[src/rtl/regfile_param.sv]
// regfile_param: parametrised 2-read / 1-write register file with a
// built-in clear sequencer. The storage array has no reset. After reset, or
// on clear_req, a sweep writes zero to every entry, and busy masks the read
// ports until the sweep completes.
//
// Parameters:
//   XLEN     data width in bits
//   DEPTH    number of entries (power of two, >= 2)
//   ZERO_REG 1 = entry 0 reads as zero and ignores writes
//   BYPASS   1 = a read of the entry being written returns dataIn in the same cycle
//   AW       address width (derived from DEPTH)
//
// Ports:
//   clk        rising-edge clock
//   reset      asynchronous active-high reset (starts a sweep)
//   clear_req  single-cycle request to re-zero the file (ignored mid-sweep)
//   regWrite   write enable
//   Addr1      read port 1 address
//   Addr2      read port 2 address
//   Addr3      write address
//   dataIn     write data
//   baseAddr   read port 1 data
//   writeData  read port 2 data
//   busy       high while a clear sweep is in progress
module regfile_param #(
  parameter  int XLEN     = 32,
  parameter  int DEPTH    = 32,
  parameter  bit ZERO_REG = 1'b1,
  parameter  bit BYPASS   = 1'b1,
  localparam int AW       = $clog2(DEPTH)
) (
  input  logic            clk,
  input  logic            reset,
  input  logic            clear_req,
  input  logic            regWrite,
  input  logic [AW-1:0]   Addr1,
  input  logic [AW-1:0]   Addr2,
  input  logic [AW-1:0]   Addr3,
  input  logic [XLEN-1:0] dataIn,
  output logic [XLEN-1:0] baseAddr,
  output logic [XLEN-1:0] writeData,
  output logic            busy
);

  typedef enum logic {CLEAR, READY} state_t;

  state_t          state, state_nxt;
  logic [AW-1:0]   clr_idx, clr_idx_nxt;
  logic [XLEN-1:0] mem [DEPTH];
  logic            wr_ok;

  always_ff @(posedge clk or posedge reset) begin
    if (reset) begin
      state   <= CLEAR;
      clr_idx <= '0;
    end else begin
      state   <= state_nxt;
      clr_idx <= clr_idx_nxt;
    end
  end

  always_comb begin
    state_nxt   = state;
    clr_idx_nxt = clr_idx;
    case (state)
      CLEAR: begin
        if (clr_idx == AW'(DEPTH - 1)) begin
          state_nxt   = READY;
          clr_idx_nxt = '0;
        end else begin
          clr_idx_nxt = clr_idx + AW'(1);
        end
      end
      READY: begin
        if (clear_req) begin
          state_nxt   = CLEAR;
          clr_idx_nxt = '0;
        end
      end
      default: begin
        state_nxt   = CLEAR;
        clr_idx_nxt = '0;
      end
    endcase
  end

  assign busy  = (state == CLEAR);
  assign wr_ok = regWrite && !busy && !(ZERO_REG && (Addr3 == '0));

  // A single write port keeps the array RAM-inferable. The sweep and normal
  // writes are mutually exclusive because both depend on busy.
  always_ff @(posedge clk) begin
    if (busy)
      mem[clr_idx] <= '0;
    else if (wr_ok)
      mem[Addr3] <= dataIn;
  end

  // The overrides are applied from lowest to highest priority, so busy wins
  // over the zero register, and the zero register wins over the bypass.
  always_comb begin
    baseAddr = mem[Addr1];
    if (BYPASS && wr_ok && (Addr1 == Addr3)) baseAddr = dataIn;
    if (ZERO_REG && (Addr1 == '0))           baseAddr = '0;
    if (busy)                                baseAddr = '0;
  end

  always_comb begin
    writeData = mem[Addr2];
    if (BYPASS && wr_ok && (Addr2 == Addr3)) writeData = dataIn;
    if (ZERO_REG && (Addr2 == '0))           writeData = '0;
    if (busy)                                writeData = '0;
  end

endmodule
[config.mk]
export PLATFORM = ihp-sg13g2
export DESIGN_NAME = regfile_param
export DESIGN_NICKNAME = d
export VERILOG_FILES = /design/src/rtl/regfile_param.sv
export SDC_FILE = /design/constraint.sdc
export NUM_CORES = 1
export LEC_CHECK = 0
export BUFFER_PORTS_ARGS = -buffer_cell sg13g2_buf_1
export CORE_UTILIZATION = 35
export DETAILED_ROUTE_END_ITERATION = 7
export PLACE_DENSITY_LB_ADDON = 0.12
export SKIP_CTS_REPAIR_TIMING = 1
export SYNTH_ARGS = -nofsm -noshare
export SYNTH_HDL_FRONTEND = slang
export SYNTH_SLANG_ARGS = --single-unit
[constraint.sdc]
create_clock -name clk -period 1.8 [get_ports clk]
set_input_delay 0.09 -clock clk [delete_from_list [all_inputs] [get_ports clk]]
set_output_delay 0.09 -clock clk [all_outputs]
set_load 0.05 [all_outputs]
# [Word level (Yosys, flattened, before mapping)]
# Memories as Yosys holds them, arrays and structs flattened.
# Index checks and enable logic that the tools add are counted.
[op_classes] add_sub_neg=1 eq_ne=4 n_mux=19 bitwise_logic=1 n_reduce_logical=9
[op_table] operator="$mux 32" count=7
[op_table] operator="$reduce_or 32->1" count=1
[op_table] operator="$logic_not 5->1" count=3
[op_table] operator="$mux 5" count=3
[op_table] operator="$eq 5x5->1" count=2
[op_table] operator="$pmux 5 s2" count=1
[op_table] operator="$mux 1" count=7
[op_table] operator="$add 5x1->5 const B" count=1
[op_table] operator="$eq 5x5->1 const B" count=1
[op_table] operator="$logic_and 1x1->1" count=4
[op_table] operator="$ne 2x2->1 const B" count=1
[op_table] operator="$pmux 1 s2" count=1
[op_table] operator="$logic_not 1->1" count=1
[op_table] operator="$not 1->1" count=1
[totals] regBits=6 ramBits=1024 inputBits=51 output_inout_bits=65 elab_cells=37 memories=1
[memory_table] name="mem" words=32 width=32 read_ports=2 rd_clocked_by_memory_dff=0 write_ports=1 line_no="49" source="logic [XLEN-1:0] mem [DEPTH];"

# [Longest topological paths before layout]
# Gate-level depths: netlist of run 1.
[depth] depth_word=8 ltp_mapped=11 mapped_depth_nobuf=5

# [Least setup slack after synthesis of run 1]
# No wires, ideal clock.
[synth_timing] kind="reg-to-output" from="register state" to="output port baseAddr[24]" arrival_time_ps=1430 t_required_ps=1710 slack_ps=280 path_stages_with_launch=8 path_cell_list="dfrbpq_1 -> buf_8 -> inv_1 -> a21o_1 -> buf_2 -> buf_2 -> or4_1 -> o21ai_1"
[synth_via] elab_chain_len=6
[synth_lines] item="start, declared" line_no="47" source="state_t state, state_nxt;"
[synth_lines] item="start signal, assigned" line_no="57" source="state <= state_nxt;"
[synth_lines] item="$logic_and 1x1->1 (2 in series)" line_no="88" source="assign wr_ok = regWrite && !busy && !(ZERO_REG && (Addr3 == '0));"
[synth_lines] item="$logic_and 1x1->1" line_no="103" source="if (BYPASS && wr_ok && (Addr1 == Addr3)) baseAddr = dataIn;"
[synth_lines] item="$mux 32" line_no="103"
[synth_lines] item="$mux 32" line_no="104" source="if (ZERO_REG && (Addr1 == '0)) baseAddr = '0;"
[synth_lines] item="$mux 32 *" line_no="105" source="if (busy) baseAddr = '0;"
[synth_lines] item="end, declared" line_no="40" source="output logic [XLEN-1:0] baseAddr,"
# Mark *: on every way between the ends. The rest lies on a longest branch, timed or not.

# [Final worst setup path of run 1]
[layout_timing] from="input port Addr2[3]" to="output port writeData[14]"
[layout_via] elab_chain_len=5
[layout_lines] item="start, declared" line_no="37" source="input logic [AW-1:0] Addr2,"
[layout_lines] item="branches (longest 3 deep; another with $mem_v2 32x32)"
[layout_lines] item="$mux 32 *" line_no="111" source="if (ZERO_REG && (Addr2 == '0)) writeData = '0;"
[layout_lines] item="$mux 32 *" line_no="112" source="if (busy) writeData = '0;"
[layout_lines] item="end, declared" line_no="41" source="output logic [XLEN-1:0] writeData,"
# Every way passes the cells marked *.

==> flow_summary.toml, run 1 <==
[logic_synthesis]
ys_ff_latch = 1030
synthTopCellsByArea = "dfrbpq_1, mux2_1, mux4_1"
yosysTopAreaCellShare_pct = 46.3
synthMuxAreaShare_pct = 34.5
synthSimpleGateAreaFrac_pct = 7.19
synth_flop_cell = "dfrbpq_1"
avgSynthCellArea_um2 = 24.9
yosysTopAreaCell = "dfrbpq_1"
seq_area_frac_synth_pct = 46.3
synth_comb_area_leader = "multiplexers"
synth_cell_type_count = 42
postSynthCellCount = 4378
synth_area_um2 = 109000
yosysWarnings = 1
synth_compound_gate_area_share_pct = 2.86
yosys.area_share.xor_xnor_pct = 0.133

[timing]
max_freq_mhz = 499
timing.final.crit_share_pct = 111
finalMaxSlewViolations = 0
finClkSkew_ns = 0.0123
drv_fanout = 1
worst_slew_pin_slew_ns = 0.489
final.min_clock_period_ns = 2.00
setup_viol = 43
hold_violations = 0
setup_slack_ns = -0.203
relSlewSlack_pct = 80.5
rsz0062_at_grt = "true"

[floorplanning]
num_io_pins = 116
rows = 147
core_area_um2 = 310000
die_w_um = 593
die_y_um = 593
nWellTaps = 0
initial_core_util_pct = 35.2
dieArea_um2 = 352000

[drt]
drcViolationCount = 0
wire_per_inst_um = 50.0
drt-initial-drc-count = 2218
via_per_inst = 6.48
vias = 39964
drt_pass1_iterations = 5
drt-total-wl_um = 309000
ant_nets = 0

[place]
hpwlAfterDp_um = 235000
numPortBuffers = 115
dp_slack_ns = -0.389
finalWeightedCongestion = 0.522

[global_routing]
grt_max_degree = 17
metal4_usage_pct = 0.108
grt_pass1_wl_um = 416000
overflow = 0
grt_pass1_vias = 42835
antenna_found_initial = 1
grt_use_metal3_pct = 19.8
use_metal2_pct = 24.5
grt_usage_pct = 11.0
grt.busiest_layer = "Metal2"

[worst_setup_path]
critPathBufInv = 7
cp-end-kind = "output port"
path_class = "input port to output port"
path_max_fanout = 8
crit_path_cell_trace = "buf_1 > buf_8 > buf_2 > nor2b_1 > buf_2 > buf_8 > buf_2 > nand2_1 > and4_1 > a221oi_1 > a21o_1 > buf_8"
crit_arrival_ns = 1.91
cp-start-kind = "input port"
crit_path_max_incr_delay_ns = 0.41
cp_top_family = "buffers and inverters"
worstPathRequired_ns = 1.71
cp_slowest_cell = "a221oi_1"

[clocking]
tritoncts = "built"
path_clk_slew_ns = 0.02
cts_buffer_depth = 4
cts_made_buffers = 178
clock_sinks = 1030
insertion_delay_ns = 0.44
clockRootBuffer = "buf_16"
ctsHtreeMaxLevel = 5

[power]
leakagePower_uw = 12.1
power_density_nw_per_um2 = 526
vdd_ir_drop_max_uv = 11700
totalPowerFinal_uw = 69200

[finish]
antenna_cells = 0
syn_to_final_growth_pct = 20.7
layout-drive-gt1-share_pct = 16.3
final_nets = 6223

[run_status]
status = "finished with violations"
violations = "fanout limit, setup timing"

[min_path]
hp-class = "input port to flip-flop"

[flow_run]
max-cap-violations = 0
==> registers in the layout, summed over array words and instances (netlist names) <==
name,flops
clr_idx,5
mem,1024
state,1
==> layer usage <==
metal / wire length (µm) / part of all wire [%] / vias to the layer above
Metal4: 5290 / 1.7 / 19
Metal5: 208 / 0.067 / -
Metal1: - / - / 20038
Metal2: 152000 / 49 / 19273
Metal3: 151000 / 49 / 634
==> kinds of logic (layout without fill, tap and decap cells) <==
logic type / count (synthesis) / after routing
mux: 1626 / 1626
flops: 1030 / 1030
simple gates: 869 / 869
buf+inv: 568 / 1339
compound gates: 274 / 274
xor+xnor: 10 / 10
other cells: 1 / 1024
==> cell usage after synthesis, drive strengths merged (54+ instances only) <==
library cell / number
and2: 116
o21ai: 63
nand2: 255
mux4: 409
nor2: 56
buf: 544
a22oi: 61
a21o: 54
dfrbpq: 1030
nand2b: 99
nand3: 114
nand4: 77
mux2: 1217
==> worst register-to-register path: cells and delay by family (launching register included) <==
kind,cells,stage delay (ns)
buffers and inverters,5,0.66
multiplexers,2,0.36
AO/OA/AOI/OAI,1,0.21
flip-flops,1,0.21
AND/OR/NAND/NOR,2,0.22
==> through the flow <==
stage               setup TNS, ns  utilization [%]  area [µm²]  cells  hold WS (ns)
floorplan                       0                -      117000   5401         0.262
global placement            -8.64             39.3      122000   5931         0.273
detailed placement         -10.82             39.3      122000   5932         0.278
CTS                        -24.77             41.9      130000   6112        -0.131
global route               -15.32             42.5      132000   6172       0.00501
finish                      -1.65             42.5      132000   6172         0.106
==> layout by cell type (no fill, tap or decap), types with 21 or more instances in the layout <==
cell type | Yosys | routed
nor2b_1 | 48 | 45
mux2_1 | 1213 | 1211
nand2b_1 | 96 | 96
nand3_1 | 114 | 114
nand4_1 | 77 | 77
a22oi_1 | 61 | 61
buf_16 | 56 | 221
dfrbpq_1 | 1030 | 1009
a21o_1 | 53 | 39
buf_4 | 208 | 129
a21oi_1 | 36 | 34
and2_1 | 116 | 112
o21ai_1 | 63 | 63
and4_1 | 22 | 21
dfrbpq_2 | 0 | 21
nor2_1 | 51 | 44
a221oi_1 | 48 | 48
buf_2 | 107 | 223
buf_8 | 118 | 318
mux4_1 | 409 | 409
nand2_1 | 254 | 236
or2_1 | 28 | 28
tiehi | 1 | 1024
buf_1 | 55 | 412
==> worst paths after layout <==
kind / cells past startpoint / to / slack (ns) / startpoint
worst min register to register: 1 / mem[0][17] / 0.29 / mem[0][17]
worst max register to register: 10 / mem[9][26] / 0.03 / state
worst min-delay path: 3 / mem[2][8] / 0.11 / dataIn[8]
min in group asynchronous: 3 / state / 0.44 / reset
max in group asynchronous: 3 / clr_idx[2] / 1.34 / reset
worst max-delay path: 12 / writeData[14] / -0.20 / Addr2[3]
==> report_power, final <==
group          internal, µW  total, µW  switching [µW]
clock                 14500      22200            7670
combinational          6420      11800            5410
sequential            34100      35200            1150
==> layout make-up <==
| cell class | instances | area (µm²) |
|---|---|---|
| tie cells | 1024 | 7430 |
| flip-flops and latches | 1030 | 50500 |
| multi-input cells | 2779 | 49000 |
| repair buffers | 1135 | 16500 |
| clock inverters | 1 | 7.26 |
| inverters | 24 | 138 |
| fillers | 17881 | 178000 |
| clock buffers | 179 | 8120 |
Note: power is estimated with default switching activity, not from simulation.
==> run 2, diff against run 1 <==
--- a/config.mk
+++ b/config.mk
@@ -6,7 +6,7 @@
 export NUM_CORES = 1
 export LEC_CHECK = 0
 export BUFFER_PORTS_ARGS = -buffer_cell sg13g2_buf_1
-export CORE_UTILIZATION = 35
+export CORE_UTILIZATION = 49
 export DETAILED_ROUTE_END_ITERATION = 7
 export PLACE_DENSITY_LB_ADDON = 0.12
 export SKIP_CTS_REPAIR_TIMING = 1
==> run 2 against run 1 <==
The run still ends with fanout limit, setup timing unresolved. Non-clock buffer count is 61 lower. Maximum frequency is 1.3% higher. Core utilization is 16 points higher. Clock power hardly changed. Total power is 1.0% lower. Critical path type unchanged. Critical endpoint is now writeData[29].
==> flow_summary.toml, run 2 (synthesized netlist as in run 1, its figures left out) <==
[run_status]
status = "finished with violations"
violations = "fanout limit, setup timing"

[power]
p_seq_share_pct = 51.4
power_frac_clock_pct = 32.0
p_sw_share_pct = 20.1
internal_power_uw = 54800
power.switching_uw = 13800
leakagePower_uw = 6.72
vdd_ir_drop_max_uv = 25900
power_density_nw_per_um2 = 527
pwr-share-comb_pct = 16.6

[global_routing]
grt_pass1_wl_um = 389000
overflow = 0
grt_pass1_vias = 42369
grt_max_degree = 17
grt_usage_pct = 13.8
antenna_found_initial = 0

[drt]
drcViolationCount = 0
ant_nets = 0
via_per_inst = 6.66
vias = 40703
wire_per_inst_um = 46.2
drt_pass1_iterations = 7
drt-total-wl_um = 282000
drt-initial-drc-count = 2631

[clocking]
insertion_delay_ns = 0.42
ctsHtreeMaxLevel = 5
tritoncts = "built"
path_clk_slew_ns = 0.03
cts_buffer_depth = 4
clockRootBuffer = "buf_16"
clock_sinks = 1030
cts_made_buffers = 178

[floorplanning]
die_y_um = 507
num_io_pins = 116
initial_core_util_pct = 49.4
rows = 124
die_w_um = 507
core_area_um2 = 221000
dieArea_um2 = 257000
nWellTaps = 0

[finish]
antenna_cells = 0
stdcell_count = 6111
layout-drive-gt1-share_pct = 15.3
final_cell_mix = "mux2_1, tiehi, dfrbpq_1, buf_1, mux4_1"
largest_reg_flops = 1024
multi_input_area_um2 = 49000
top_register = "mem"
utilization_pct = 58.8
final_nets = 6162
top_regs = "mem x1024, clr_idx x5, state x1"
syn_to_final_growth_pct = 19.1
nFillCells = 10658
seqCellArea_um2 = 50500
final_common_cell = "mux2_1"

[place]
dp.cells = 5882
dp_slack_ns = -0.333
finalWeightedCongestion = 0.555
hpwlAfterDp_um = 217000
numPortBuffers = 115

[worst_setup_path]
cp-end-kind = "output port"
worstSetupStartpoint = "Addr2[2]"
r2r_start = "state"
worstPathRequired_ns = 1.71
cp-start-kind = "input port"
path_max_fanout = 8
path_class = "input port to output port"
crit_arrival_ns = 1.89

[timing]
finalMaxSlewViolations = 0
max_freq_mhz = 506
hold_violations = 0
drv_fanout = 1
timing.final.crit_share_pct = 110
final.min_clock_period_ns = 1.98
setup_slack_ns = -0.177
setup_viol = 41
finClkSkew_ns = 0.0122
relSlewSlack_pct = 82.2
rsz0062_at_grt = "true"
holdWs_ns = 0.0937
worst_slew_pin_slew_ns = 0.446

[flow_run]
max-cap-violations = 0

[min_path]
worstHoldStart = "dataIn[10]"
hp-class = "input port to flip-flop"
-- run 2: power by group through the flow --
stage	Clock, µW	Sequential (µW)	Combinational [µW]
5_1_grt	22800	35400	11900
3_3_place_gp	0	35400	11100
2_1_floorplan	0	35000	8640
6_report	21900	35200	11400
3_5_place_dp	0	35500	11100
4_1_cts	21900	35200	11200
-- run 2: cell type report --
type,count,area share (%)
sequential,1030,38.9
inverter,24,0.109
clock buffer,179,6.25
tie,1024,5.72
timing repair buffer,1074,11.4
multi-input combinational,2779,37.7
clock inverter,1,0.00559
-- run 2: worst max-delay path, stage by stage --
cell and delay (ns):
buf_1 0.19, buf_16 0.14, buf_1 0.20, nor2b_1 0.26
buf_8 0.18, a22oi_1 0.09, nand4_1 0.07, nand3b_1 0.09
o21ai_1 0.28, buf_4 0.20, buf_16 0.08
-- run 2: metrics by stage --
step,total power [µW],area (µm²),setup TNS [ns]
floorplan,43600,117000,0
global placement,46500,120000,-2.29
detailed placement,46600,120000,-5.83
CTS,68300,128000,-22.05
global route,70100,130000,-13.81
finish,68500,130000,-1.99
-- run 2: layer usage --
metal,share of wire [%],up-vias,wire length [µm],GRT usage [%]
Metal1,-,19933,-,-
Metal2,47,19516,133000,30.4
Metal3,49,1201,139000,24.8
Metal4,3.6,53,10200,0.362
Metal5,0.28,-,794,0.0606
-- run 2: path summary, 6_finish.rpt --
check	to	slack [ns]	depth (start not counted)
worst min register to register	mem[0][27]	0.28	1
worst min-delay path	mem[7][10]	0.09	3
worst max-delay path	writeData[29]	-0.18	11
max in group asynchronous	clr_idx[1]	1.38	3
min in group asynchronous	state	0.39	3
worst max register to register	mem[23][12]	0.01	9
